$ cat src/rtl/game_pkg.sv
// Shared types and helpers for the symbol-memory game sequencer.
package game_pkg;

    typedef enum logic [2:0] {
        IDLE,
        COUNT,
        SHOW,
        INPUT,
        PASS,
        END
    } state_t;

    localparam logic [15:0] LFSR_POLY = 16'hB400;
    localparam logic [15:0] DEF_SEED  = 16'hACE1;

    function automatic logic [5:0] len(input logic [3:0] level, input int base);
        return 6'(level) + 6'(base) - 6'd1;
    endfunction

    function automatic logic [15:0] lfsr_next(input logic [15:0] l);
        return (l >> 1) ^ (l[0] ? LFSR_POLY : 16'h0000);
    endfunction

endpackage

$ cat src/rtl/sym_lfsr.sv
// 16-bit right-shifting Galois LFSR; the single pattern source of the game.
module sym_lfsr
    import game_pkg::*;
#(
    parameter logic [15:0] SEED = DEF_SEED
) (
    input  logic        clk,
    input  logic        rst_n,
    input  logic        load,
    input  logic [15:0] loadVal,
    input  logic        step,
    output logic [15:0] q
);

    always_ff @(posedge clk or negedge rst_n) begin
        if (!rst_n) begin
            q <= SEED;
        end else if (load) begin
            q <= loadVal;
        end else if (step) begin
            q <= lfsr_next(q);
        end
    end

endmodule

$ cat src/rtl/game_sequencer.sv
// Level sequencer: countdown handshake, pattern display and entry checking.
// Optional COUNT watchdog on Tick1Hz is enabled by defining SEQ_TIMEOUT_EN.
module game_sequencer
    import game_pkg::*;
#(
    parameter int          SYM_W         = 2,
    parameter int          MAX_LEVEL     = 9,
    parameter int          BASE_LEN      = 3,
    parameter logic [15:0] SEED          = DEF_SEED,
    parameter int          TIMEOUT_TICKS = 10
) (
    input  logic             Clk100M,
    input  logic             Rst_n,
    input  logic             Tick1Hz,
    input  logic             playBtn,
    input  logic             symValid,
    input  logic [SYM_W-1:0] symIn,
    input  logic             doneCounting,
    output logic             start,
    output logic [3:0]       curLevel,
    output logic             showValid,
    output logic [SYM_W-1:0] showSym,
    output logic             busy,
    output logic             win,
    output logic             gameOver,
    output logic             timeoutErr
);

    state_t          state;
    logic [15:0]     lfsr;
    logic [15:0]     levelSeed;
    logic [5:0]      idx;
    logic [5:0]      cur_len;
    logic [SYM_W-1:0] cur_sym;
    logic            sym_ok;
    logic            lfsr_load;
    logic            lfsr_step;

`ifdef SEQ_TIMEOUT_EN
    localparam int TW = $clog2(TIMEOUT_TICKS + 1);
    logic [TW-1:0] tcnt;
`else
    assign timeoutErr = 1'b0;
`endif

    assign cur_len = len(curLevel, BASE_LEN);
    assign cur_sym = lfsr[SYM_W-1:0];
    assign sym_ok  = (symIn == cur_sym);
    assign busy    = (state != IDLE) && (state != END);

    // Free-running in IDLE/END for entropy; rewound to levelSeed per phase.
    always_comb begin
        lfsr_load = 1'b0;
        lfsr_step = 1'b0;
        unique case (state)
            IDLE, END: lfsr_step = 1'b1;
            COUNT:     lfsr_load = doneCounting;
            SHOW: begin
                if (Tick1Hz) begin
                    if (idx < cur_len) lfsr_step = 1'b1;
                    else               lfsr_load = 1'b1;
                end
            end
            INPUT:     lfsr_step = symValid && sym_ok;
            default: ;
        endcase
    end

    sym_lfsr #(
        .SEED(SEED)
    ) u_lfsr (
        .clk    (Clk100M),
        .rst_n  (Rst_n),
        .load   (lfsr_load),
        .loadVal(levelSeed),
        .step   (lfsr_step),
        .q      (lfsr)
    );

    always_ff @(posedge Clk100M or negedge Rst_n) begin
        if (!Rst_n) begin
            state     <= IDLE;
            levelSeed <= SEED;
            idx       <= '0;
            start     <= 1'b0;
            curLevel  <= 4'd1;
            showValid <= 1'b0;
            showSym   <= '0;
            win       <= 1'b0;
            gameOver  <= 1'b0;
`ifdef SEQ_TIMEOUT_EN
            tcnt       <= '0;
            timeoutErr <= 1'b0;
`endif
        end else begin
            start <= 1'b0;
            unique case (state)
                IDLE, END: begin
                    if (playBtn) begin
                        levelSeed <= lfsr;
                        curLevel  <= 4'd1;
                        win       <= 1'b0;
                        gameOver  <= 1'b0;
                        start     <= 1'b1;
                        state     <= COUNT;
`ifdef SEQ_TIMEOUT_EN
                        tcnt       <= '0;
                        timeoutErr <= 1'b0;
`endif
                    end
                end
                COUNT: begin
                    if (doneCounting) begin
                        idx   <= '0;
                        state <= SHOW;
                    end
`ifdef SEQ_TIMEOUT_EN
                    else if (Tick1Hz) begin
                        if (tcnt == TW'(TIMEOUT_TICKS - 1)) begin
                            gameOver   <= 1'b1;
                            timeoutErr <= 1'b1;
                            state      <= END;
                        end else begin
                            tcnt <= tcnt + 1'b1;
                        end
                    end
`endif
                end
                SHOW: begin
                    if (Tick1Hz) begin
                        if (idx < cur_len) begin
                            showValid <= 1'b1;
                            showSym   <= cur_sym;
                            idx       <= idx + 6'd1;
                        end else begin
                            showValid <= 1'b0;
                            idx       <= '0;
                            state     <= INPUT;
                        end
                    end
                end
                INPUT: begin
                    if (symValid) begin
                        if (!sym_ok) begin
                            gameOver <= 1'b1;
                            state    <= END;
                        end else begin
                            idx <= idx + 6'd1;
                            if (idx == cur_len - 6'd1) state <= PASS;
                        end
                    end
                end
                PASS: begin
                    // lfsr now sits on the symbol after the pattern
                    levelSeed <= lfsr;
                    if (curLevel == 4'(MAX_LEVEL)) begin
                        win   <= 1'b1;
                        state <= END;
                    end else begin
                        curLevel <= curLevel + 4'd1;
                        start    <= 1'b1;
                        state    <= COUNT;
`ifdef SEQ_TIMEOUT_EN
                        tcnt <= '0;
`endif
                    end
                end
                default: state <= IDLE;
            endcase
        end
    end

endmodule

$ cat config.mk
export PLATFORM = asap7
export DESIGN_NAME = game_sequencer
export DESIGN_NICKNAME = d
export VERILOG_FILES = /design/src/rtl/game_pkg.sv /design/src/rtl/sym_lfsr.sv /design/src/rtl/game_sequencer.sv
export SDC_FILE = /design/constraint.sdc
export NUM_CORES = 1
export LEC_CHECK = 0
export BUFFER_PORTS_ARGS = -buffer_cell BUFx2_ASAP7_75t_R
export CORE_MARGIN = 1.5
export CORE_UTILIZATION = 55
export CORNER = TC
export DETAILED_ROUTE_END_ITERATION = 8
export GPL_ROUTABILITY_DRIVEN = 0
export PLACE_DENSITY = 0.87
export SLEW_MARGIN = 10
export SYNTH_ARGS = -nofsm -noshare
export SYNTH_HDL_FRONTEND = slang
export SYNTH_HIERARCHICAL = 1
export SYNTH_MINIMUM_KEEP_SIZE = 0
export SYNTH_SLANG_ARGS = --single-unit
$ cat constraint.sdc
# times in ps, capacitances in fF
create_clock -name Clk100M -period 440 [get_ports Clk100M]
set_clock_uncertainty 20 [all_clocks]
set_input_delay 66 -clock Clk100M [delete_from_list [all_inputs] [get_ports Clk100M]]
set_output_delay 66 -clock Clk100M [all_outputs]
set_load 1 [all_outputs]
==> impl_metrics.csv, run 1 <==
group,metric,value,unit
clock_network,clock_latency,61,ps
setup_path,cp.buffers_inverters,3,
layout,nNetsFinal,399,
route,via_per_inst,6.71,
setup_path,timing.rr.start,"curLevel[2]",
clock_network,clk_pin_slew_worst_paths,50,ps
layout,fill_cells,395,
power_and_ir_drop,leakagePower,32.3,nW
layout,area_growth_syn_to_layout,11.7,%
die,num_rows,32,
clock_network,cts_buffers,5,
clock_network,clk_path_buf_depth,2,
sta,worst_slack,5.82,ps
clock_network,htree_levels,2,
setup_path,worstRegToRegCells,11,
clock_network,cts-resized-gates,0,
logic_synthesis,yosysWarnings,33,
sta,min_period,434,ps
sta,tightest_slew,209,ps
setup_path,path_delay_family,"compound AO/OA/AOI/OAI gates",
logic_synthesis,synthSimpleGateAreaFrac,17.7,%
outcome,outcome,"finished, final reports clean",
logic_synthesis,synth_cells,323,
setup_path,max_stage_delay,93,ps
route,wl_m3,373,um
die,io_pins,20,
place,io_buffers,18,
sta,timing.fmax,2300,MHz
sta,fin_crit_sh,98.7,%
worst_hold_path,worstHoldStart,"symValid",
layout,diodes,0,
run,cap_violations,0,
route,drc,0,
sta,relSlewSlack,34.6,%
route,dr.pass1.iters,3,
die,die_area,143,um2
route,m2_length,281,um
setup_path,startpoint_type,"flip-flop",
layout,drive_above_1_share,30.4,%
logic_synthesis,ys_types,43,
place,place_ws,18.2,ps
die,core_area,77.0,um2
global_route,globalRouteTotalUtil,6.35,%
clock_network,cts_num_sinks,51,
die,die_w,12.0,um
logic_synthesis,synth_area_per_cell,0.137,um2
setup_path,crit_cells,11,
clock_network,cts-root-buf,"BUFx2",
setup_path,crit_fanout,30,
setup_path,crit_arrival,458,ps
worst_hold_path,min_to,"gameOver",
setup_path,r2r_slack,6,ps
clock_network,cts_tree,"done",
worst_hold_path,hp-class,"input pin to flip-flop",
logic_synthesis,synth_comb_area_leader,"compound AO/OA/AOI/OAI gates",
sta,setup_tns,0,ps
setup_path,rr_endpoint,"u_lfsr/q[1]",
die,initial_core_util,57.5,%
sta,slew_violations,0,
setup_path,critPathCaptureType,"flip-flop",
power_and_ir_drop,ir_drop,5030,uV
setup_path,critPathRequiredTime,464,ps
global_route,grt_pass1_wl,1260,um
global_route,grt_overflow_total,0,
sta,finalSetupViolCount,0,
logic_synthesis,synth-seq-cells,51,
sta,finalHoldViolCount,0,
sta,rsz0062_at_grt,"no",
logic_synthesis,synthArstFlopShare,100,%
logic_synthesis,synth_compound_area_share,22.3,%
global_route,grt_max_degree,42,
route,wl_m4,94,um
power_and_ir_drop,powerDensity,18000,nW/um2
setup_path,crit_slowest_cell,"DFFASRHQNx1",
logic_synthesis,ys_seq_area_share,43.6,%
route,vias,3060,
logic_synthesis,synth_fa_ha_area_share,0,%
setup_path,cp_cell_sequence,"BUFx3, INVx2, OA33x2, OA21x2, OA31x2, NOR2x1, OR3x1, BUFx6f, NAND2x1, OA211x2, AO21x2",
logic_synthesis,syn_area,44.3,um2
route,wl_per_cell,1.67,um
route,drtIter0Drc,60,
place,dp_hpwl,543,um
global_route,grt_pass1_vias,2723,
route,wl,761,um
logic_synthesis,synthXorXnorAreaFrac,5.46,%
route,ant_nets,0,
die,die-height,12.0,um
worst_hold_path,min_delay_path_depth,2,
logic_synthesis,synth_ff_type,"DFFASRHQNx1",
setup_path,critPathKind,"flip-flop to flip-flop",
==> cell usage after synthesis, types with 2 or more instances <==
cell	n	area share [%]
OAI21x1	2	0.53
BUFx3	4	0.79
AO32x1	2	0.53
AND2x2	11	2.2
OR2x2	2	0.39
TIEHIx1	2	0.20
AO21x2	13	3.0
XOR2x2	5	1.8
AND5x1	2	0.53
AO21x1	31	6.1
AOI21x1	5	1.3
BUFx6f	3	0.99
AOI22x1	2	0.66
OR3x1	16	3.2
AND4x1	3	0.69
OA21x2	9	2.1
NOR2x1	22	4.3
OA31x2	2	0.99
INVx2	4	0.53
AO22x1	2	0.59
INVx1	54	5.3
XNOR2x2	9	3.3
DFFASRHQNx1	51	44
OA211x2	18	4.7
AND3x2	2	0.46
NAND2x1	18	3.6
BUFx4f	3	0.79
AND3x1	6	1.2
BUFx2	6	0.99
==> kinds of logic after synthesis <==
group | count (synthesis)
xor gates and xnor gates | 15
and+or+nand+nor | 86
AOI/OAI and AO/OA | 91
DFF | 51
other | 3
buffers and inverters | 77
==> worst max path at each step <==
stage / start / endpoint
6_report: curLevel[2] / u_lfsr/q[1]
2_1_floorplan: curLevel[1] / u_lfsr/q[3]
3_3_place_gp: curLevel[2] / u_lfsr/q[1]
5_1_grt: curLevel[2] / u_lfsr/q[1]
3_5_place_dp: curLevel[2] / u_lfsr/q[1]
4_1_cts: curLevel[2] / u_lfsr/q[1]
==> cells in the final DEF (no fill, tap or decap), types with 2 or more instances in the layout <==
cell type    synthesis  layout
AND2x2              11      11
AND3x2               2       2
AND4x1               3       3
INVx2                4       4
BUFx2                6      23
AOI21x1              5       5
AO21x2              13      13
BUFx6f               3       3
AO22x1               2       2
NOR2x1              22      22
AND5x1               2       2
INVx1               54      54
OA211x2             18      18
OA31x2               2       2
OR3x1               16      16
NAND2x1             18      18
OA21x2               9       9
DFFASRHQNx1         51      51
OAI21x1              2       2
TIEHIx1              2      51
XOR2x2               5       5
AO32x1               2       2
BUFx3                4       9
AOI22x1              2       2
OR2x2                2       2
AND3x1               6       6
XNOR2x2              9       9
AO21x1              31      31
==> where the power goes <==
group	internal [mW]	total (mW)	switching (mW)
Combinational	0.288	0.539	0.251
Clock	0.0160	0.0643	0.0483
Sequential	0.231	0.288	0.0575
Total	0.535	0.892	0.357
==> registers in the layout (all words and copies together), names as in the netlist <==
| register | cells |
|---|---|
| state | 3 |
| start | 1 |
| levelSeed | 16 |
| showSym | 2 |
| win | 1 |
| idx | 6 |
| showValid | 1 |
| u_lfsr/q | 16 |
| curLevel | 4 |
| gameOver | 1 |
==> per-layer routing <==
layer / global-route usage (%) / part of all wire, % / vias up
M5: 1.34 / 1.6 / 0
M7: 0 / 0 / -
M1: - / - / 1143
M3: 12.4 / 49 / 218
M4: 1.98 / 12 / 19
M2: 15.2 / 37 / 1680
M6: 0 / 0 / 0
==> final cells by class <==
cell class | instances | area, um2 | area share, %
flip-flops and latches | 51 | 19.3 | 39.1
multi-input cells | 192 | 20.1 | 40.7
well taps | 64 | 1.87 | 3.77
inverters | 59 | 2.68 | 5.42
clock buffers | 5 | 0.365 | 0.737
clock inverters | 3 | 0.292 | 0.589
repair buffers | 30 | 2.54 | 5.13
tie cells | 52 | 2.27 | 4.60
==> metrics by stage <==
stage	util (%)	power [mW]	hold WS, ps	cells	instance area (um2)
after CTS	63.7	0.886	4.78	452	49.1
after global routing	64.3	0.924	2.78	456	49.5
after global placement	62.9	0.815	38.0	444	48.4
after floorplan	-	0.787	19.3	372	46.4
after detailed placement	62.9	0.823	38.4	444	48.4
final	64.3	0.892	6.65	456	49.5
==> timing repair <==
item,CTS,global route
setup endpoints to repair,0,11
setup buffers,0,4
endpoints found under the hold margin,0,0
hold buffers,0,0
(Power assumes the default switching activity.)
==> run 2, diff against run 1 <==
--- a/config.mk
+++ b/config.mk
@@ -10,6 +10,8 @@
 export CORE_UTILIZATION = 55
 export CORNER = TC
+export CTS_BUF_LIST = BUFx4_ASAP7_75t_R
 export DETAILED_ROUTE_END_ITERATION = 8
 export GPL_ROUTABILITY_DRIVEN = 0
+export HOLD_SLACK_MARGIN = 10.0
 export PLACE_DENSITY = 0.87
 export SLEW_MARGIN = 10
==> constraint.sdc (replaced) <==
# times in ps, capacitances in fF
create_clock -name Clk100M -period 440 [get_ports Clk100M]
set_clock_uncertainty 20 [all_clocks]
set_input_delay 0 -clock Clk100M [delete_from_list [all_inputs] [get_ports Clk100M]]
set_output_delay 0 -clock Clk100M [all_outputs]
set_load 1 [all_outputs]
==> run 2 against run 1 <==
Net effect:
- wire length grew 5.4%
- via count grew 2.9%
- largest power group unchanged
- final area grew 2.8%
- highest routed layer unchanged
- die area is the same
- non-clock buffer count grew 20
- critical path depth is the same
- global-route usage grew 0.60 points
==> impl_metrics.csv, run 2 (same netlist as run 1, synthesis figures left out) <==
group,metric,value,unit
setup_path,crit_fanout,30,
global_route,grt_pass1_wl,1350,um
clock_network,clk_path_buf_depth,2,
route,wl,802,um
sta,setup_tns,0,ps
clock_network,clock_latency,59,ps
setup_path,cp_cell_sequence,"BUFx3, NOR2x1, OA33x2, OA21x2, OA31x2, NOR2x1, OR3x1, BUFx6f, NAND2x1, OA211x2, AO21x2",
power_and_ir_drop,powerDensity,17700,nW/um2
power_and_ir_drop,clkPwrFrac,7.3,%
clock_network,htree_levels,2,
outcome,outcome,"finished, final reports clean",
power_and_ir_drop,internal_power,0.546,mW
setup_path,r2r_slack,13,ps
layout,drive_above_1_share,33.8,%
global_route,grt_max_degree,36,
power_and_ir_drop,p_sw_share,39.5,%
sta,finalHoldViolCount,0,
clock_network,clk_pin_slew_worst_paths,28,ps
global_route,grt_util_m4,1.55,%
sta,hold_slack,16.8,ps
global_route,globalRouteTotalUtil,6.95,%
layout,diodes,0,
die,die_w,12.0,um
global_route,use_m2,16.0,%
setup_path,startpoint_type,"flip-flop",
place,place_ws,14.6,ps
setup_path,critPathCaptureType,"flip-flop",
setup_path,cp.buffers_inverters,2,
power_and_ir_drop,p_comb_share,60.4,%
route,drc,0,
clock_network,cts_tree,"done",
global_route,grt_pass1_vias,2834,
global_route,grt_overflow_total,0,
power_and_ir_drop,seq_power_share,32.3,%
die,num_rows,32,
route,ant_nets,0,
power_and_ir_drop,leakagePower,33.3,nW
global_route,m3_usage,14.4,%
die,io_pins,20,
clock_network,cts_num_sinks,51,
route,wl_per_cell,1.69,um
setup_path,max_stage_delay,77,ps
route,m2_length,274,um
route,vias,3150,
clock_network,cts-root-buf,"BUFx4",
setup_path,critPathRequiredTime,463,ps
sta,timing.fmax,2340,MHz
worst_hold_path,hp-class,"input pin to flip-flop",
sta,fin_crit_sh,97.0,%
run,cap_violations,0,
die,die_area,143,um2
power_and_ir_drop,ir_drop,4800,uV
setup_path,path_delay_family,"compound AO/OA/AOI/OAI gates",
sta,min_period,427,ps
layout,layout_common_cells,"INVx1, DFFASRHQNx1, TIEHIx1",
global_route,busiest_layer,"M2",
die,core_area,77.0,um2
sta,tightest_slew,177,ps
sta,slew_violations,0,
layout,largest_registers,"levelSeed: 16 flops, u_lfsr/q: 16 flops, idx: 6 flops",
die,initial_core_util,57.5,%
route,dr.pass1.iters,4,
sta,worst_slack,13.2,ps
layout,fill_cells,370,
route,drtIter0Drc,96,
setup_path,path_common_cell,"NOR2x1",
sta,rsz0062_at_grt,"no",
route,via_per_inst,6.63,
layout,area_growth_syn_to_layout,14.8,%
setup_path,crit_slowest_cell,"DFFASRHQNx1",
clock_network,cts_buffers,5,
power_and_ir_drop,p_switching,0.356,mW
setup_path,crit_arrival,450,ps
layout,nNetsFinal,419,
sta,finalSetupViolCount,0,
layout,layout_commonest_cell,"INVx1",
place,io_buffers,18,
die,die-height,12.0,um
place,dp_hpwl,563,um
route,wl_m4,86,um
setup_path,critPathKind,"flip-flop to flip-flop",
sta,relSlewSlack,44.7,%
route,wl_m3,427,um
run 2: path summary, 6_finish.rpt:
path,startpoint,endpoint,cells past startpoint
min in group asynchronous,Rst_n,u_lfsr/q[5],7
hold / removal,Tick1Hz,showValid,6
hold reg to reg,levelSeed[8],u_lfsr/q[8],2
max in group asynchronous,Rst_n,levelSeed[0],7
setup / recovery,curLevel[1],u_lfsr/q[3],11
setup reg to reg,curLevel[1],u_lfsr/q[3],11
run 2: per-stage QoR:
| stage | instances | util, % | cell area, um2 | power [mW] |
|---|---|---|---|---|
| final | 475 | 66.1 | 50.9 | 0.902 |
| after global routing | 475 | 66.1 | 50.9 | 0.936 |
| after CTS | 474 | 65.9 | 50.7 | 0.897 |
| after detailed placement | 443 | 62.7 | 48.3 | 0.823 |
| after global placement | 443 | 62.7 | 48.3 | 0.812 |
| after floorplan | 372 | - | 46.4 | 0.787 |
run 2: repair_timing:
| item | 4_1_cts | 5_1_grt |
|---|---|---|
| setup endpoints to repair | 0 | 16 |
| hold buffers | 24 | 0 |
| resized for setup | 0 | 1 |
| endpoints found under the hold margin | 61 | 0 |
| setup buffers | 0 | 1 |
run 2: area by class of cell:
type                       instances  area [um2]  area share [%]
multi-input combinational        192        20.1            39.6
sequential                        51        19.3            38.0
timing repair buffer              50        3.88            7.63
inverter                          59        2.70            5.30
tie                               52        2.27            4.47
tap                               64        1.87            3.67
clock buffer                       5       0.510            1.00
clock inverter                     2       0.160           0.315
run 2: power by group through the flow:
stage	clock network [mW]	logic (mW)	registers, mW
finish	0.0662	0.544	0.291
global route	0.0710	0.570	0.295
CTS	0.0675	0.537	0.292
detailed placement	0	0.527	0.296
global placement	0	0.517	0.295
floorplan	0	0.507	0.280
run 2: routing by layer:
layer  up-vias  part of all wire, %
M5           0                  1.7
M4          17                   11
M3         203                   53
M2        1748                   34
M6           0                    0
M1        1182                    -
M7           -                    0
run 2: worst min-delay path, stage by stage:
cell and delay [ps]:
BUFx2 13, BUFx2 19, BUFx2 19, INVx1 9, OR2x2 29, AO21x1 22
==> run 3, diff against run 2 <==
REMOVE_ABC_BUFFERS = 1   (was default)
==> run 3 against run 2 <==
Net effect:
- core utilization barely moved
- largest cell class unchanged
- maximum frequency rose by 1.2%
- wire length fell by 3.1%
- count of clock-buffer cells in the layout rose by 1
- critical endpoint is now u_lfsr/q[12]
- power rose by 0.11%
- via count fell by 2.2%
==> impl_metrics.csv, run 3 (same netlist as run 1, synthesis figures left out) <==
group,metric,value,unit
route,wl,777,um
die,die_w,12.0,um
route,via_per_inst,6.49,
route,dr.pass1.iters,3,
die,num_rows,32,
power_and_ir_drop,ir_drop,4480,uV
die,initial_core_util,57.5,%
route,drtIter0Drc,73,
global_route,grt_overflow_total,0,
sta,fin_crit_sh,95.9,%
die,die_area,143,um2
place,io_buffers,18,
clock_network,cts_tree,"done",
power_and_ir_drop,leakagePower,33.3,nW
die,core_area,77.0,um2
global_route,m3_usage,14.5,%
run,cap_violations,0,
setup_path,critPathCaptureType,"flip-flop",
global_route,grt_pass1_vias,2813,
route,vias,3081,
sta,rsz0062_at_grt,"no",
clock_network,cts-resized-gates,0,
clock_network,cts_num_sinks,51,
global_route,globalRouteTotalUtil,6.66,%
route,drc,0,
sta,min_period,422,ps
global_route,busiest_layer,"M2",
power_and_ir_drop,internal_power,0.550,mW
layout,area_growth_syn_to_layout,14.8,%
clock_network,cts_buffers,5,
sta,timing.fmax,2370,MHz
place,dp_hpwl,556,um
sta,relSlewSlack,65.5,%
power_and_ir_drop,seq_power_share,32.2,%
worst_hold_path,hp-class,"input pin to asynchronous set/reset pin",
layout,fill_cells,395,
layout,final_area,50.8,um2
layout,largest_registers,"levelSeed: 16 flops, u_lfsr/q: 16 flops, idx: 6 flops",
layout,drive_above_1_share,33.6,%
clock_network,clk_pin_slew_worst_paths,29,ps
layout,layout_common_cells,"INVx1, DFFASRHQNx1, TIEHIx1",
power_and_ir_drop,p_sw_share,39.1,%
setup_path,path_common_cell,"OR3x1",
layout,layout_commonest_cell,"INVx1",
place,place_ws,32.8,ps
setup_path,cp_cell_sequence,"INVx1, AO22x1, AO21x1, OA31x2, NOR2x1, OR3x1, BUFx6f, OR3x1, OA211x2",
setup_path,crit_arrival,454,ps
layout,nNetsFinal,418,
clock_network,cts-root-buf,"BUFx4",
clock_network,post_cts.repair.setup_buffers,0,
setup_path,startpoint_type,"flip-flop",
layout,diodes,0,
outcome,outcome,"finished, final reports clean",
setup_path,critPathRequiredTime,473,ps
place,postPlaceCellArea,48.3,um2
setup_path,crit_fanout,30,
global_route,grt_pass1_wl,1310,um
power_and_ir_drop,p_switching,0.353,mW
sta,finalHoldViolCount,0,
die,io_pins,20,
sta,worst_slack,18.2,ps
setup_path,crit_slowest_cell,"DFFASRHQNx1",
global_route,grt_util_m4,1.77,%
sta,tightest_slew,110,ps
die,die-height,12.0,um
setup_path,critPathKind,"flip-flop to flip-flop",
route,wl_per_cell,1.64,um
clock_network,clock_latency,58,ps
power_and_ir_drop,p_comb_share,60.1,%
global_route,grt_max_degree,34,
clock_network,htree_levels,2,
power_and_ir_drop,powerDensity,17800,nW/um2
power_and_ir_drop,clkPwrFrac,7.7,%
global_route,use_m2,14.9,%
route,ant_nets,0,
clock_network,clk_path_buf_depth,2,
sta,slew_violations,0,
sta,finalSetupViolCount,0,
setup_path,max_stage_delay,95,ps
[run 3: per-stage QoR]
stage	instances	hold slack, ps	TNS [ps]	total power [mW]	util [%]
after global routing	475	13.8	0	0.938	66.0
after floorplan	354	-46.7	-706	0.744	-
final	475	11.4	0	0.902	66.0
after global placement	443	13.3	0	0.814	62.8
after detailed placement	443	13.2	0	0.824	62.8
after CTS	475	10.5	0	0.901	66.0
[run 3: worst paths after layout]
| check | endpoint | from | slack [ps] | depth (start not counted) |
|---|---|---|---|---|
| worst max-delay path | u_lfsr/q[12] | idx[3] | 18 | 9 |
| worst min-delay path | u_lfsr/q[8] | Rst_n | 11 | 6 |
| worst max register to register | u_lfsr/q[12] | idx[3] | 18 | 9 |
| worst min register to register | showValid | showValid | 52 | 2 |
| max in group asynchronous | idx[2] | Rst_n | 306 | 7 |
| min in group Clk100M | idx[4] | doneCounting | 14 | 6 |
[run 3: worst max-delay path: cells and delay by family (launching register included)]
family / cells / cell delay, ps
compound gates: 4 / 126
buf+inv: 2 / 63
flops: 1 / 95
simple gates: 3 / 100
[run 3: per-layer routing]
metal | up-vias | routed length (um)
M1 | 1182 | -
M4 | 16 | 77
M6 | 0 | 0
M2 | 1693 | 272
M3 | 190 | 417
M5 | 0 | 9
M7 | - | 0
[run 3: cell type report]
class / instances / area [um2] / share of cell area (%)
multi-input cells: 192 / 20.1 / 39.6
flip-flops and latches: 51 / 19.3 / 38.0
repair buffers: 49 / 3.79 / 7.46
inverters: 59 / 2.68 / 5.28
tie cells: 52 / 2.27 / 4.47
well taps: 64 / 1.87 / 3.67
clock buffers: 6 / 0.612 / 1.20
clock inverters: 2 / 0.146 / 0.287
[run 3: repair_timing]
item / in CTS / in global routing
endpoints found under the hold margin: 69 / 0
hold buffers: 24 / 0
endpoints found under the setup margin: 0 / 0
[run 3: power by group through the flow]
stage | Sequential [mW] | Clock, mW | Combinational [mW]
final | 0.290 | 0.0694 | 0.543
after global routing | 0.296 | 0.0744 | 0.567
after CTS | 0.291 | 0.0702 | 0.540
after detailed placement | 0.295 | 0 | 0.529
after global placement | 0.294 | 0 | 0.520
after floorplan | 0.295 | 0 | 0.449
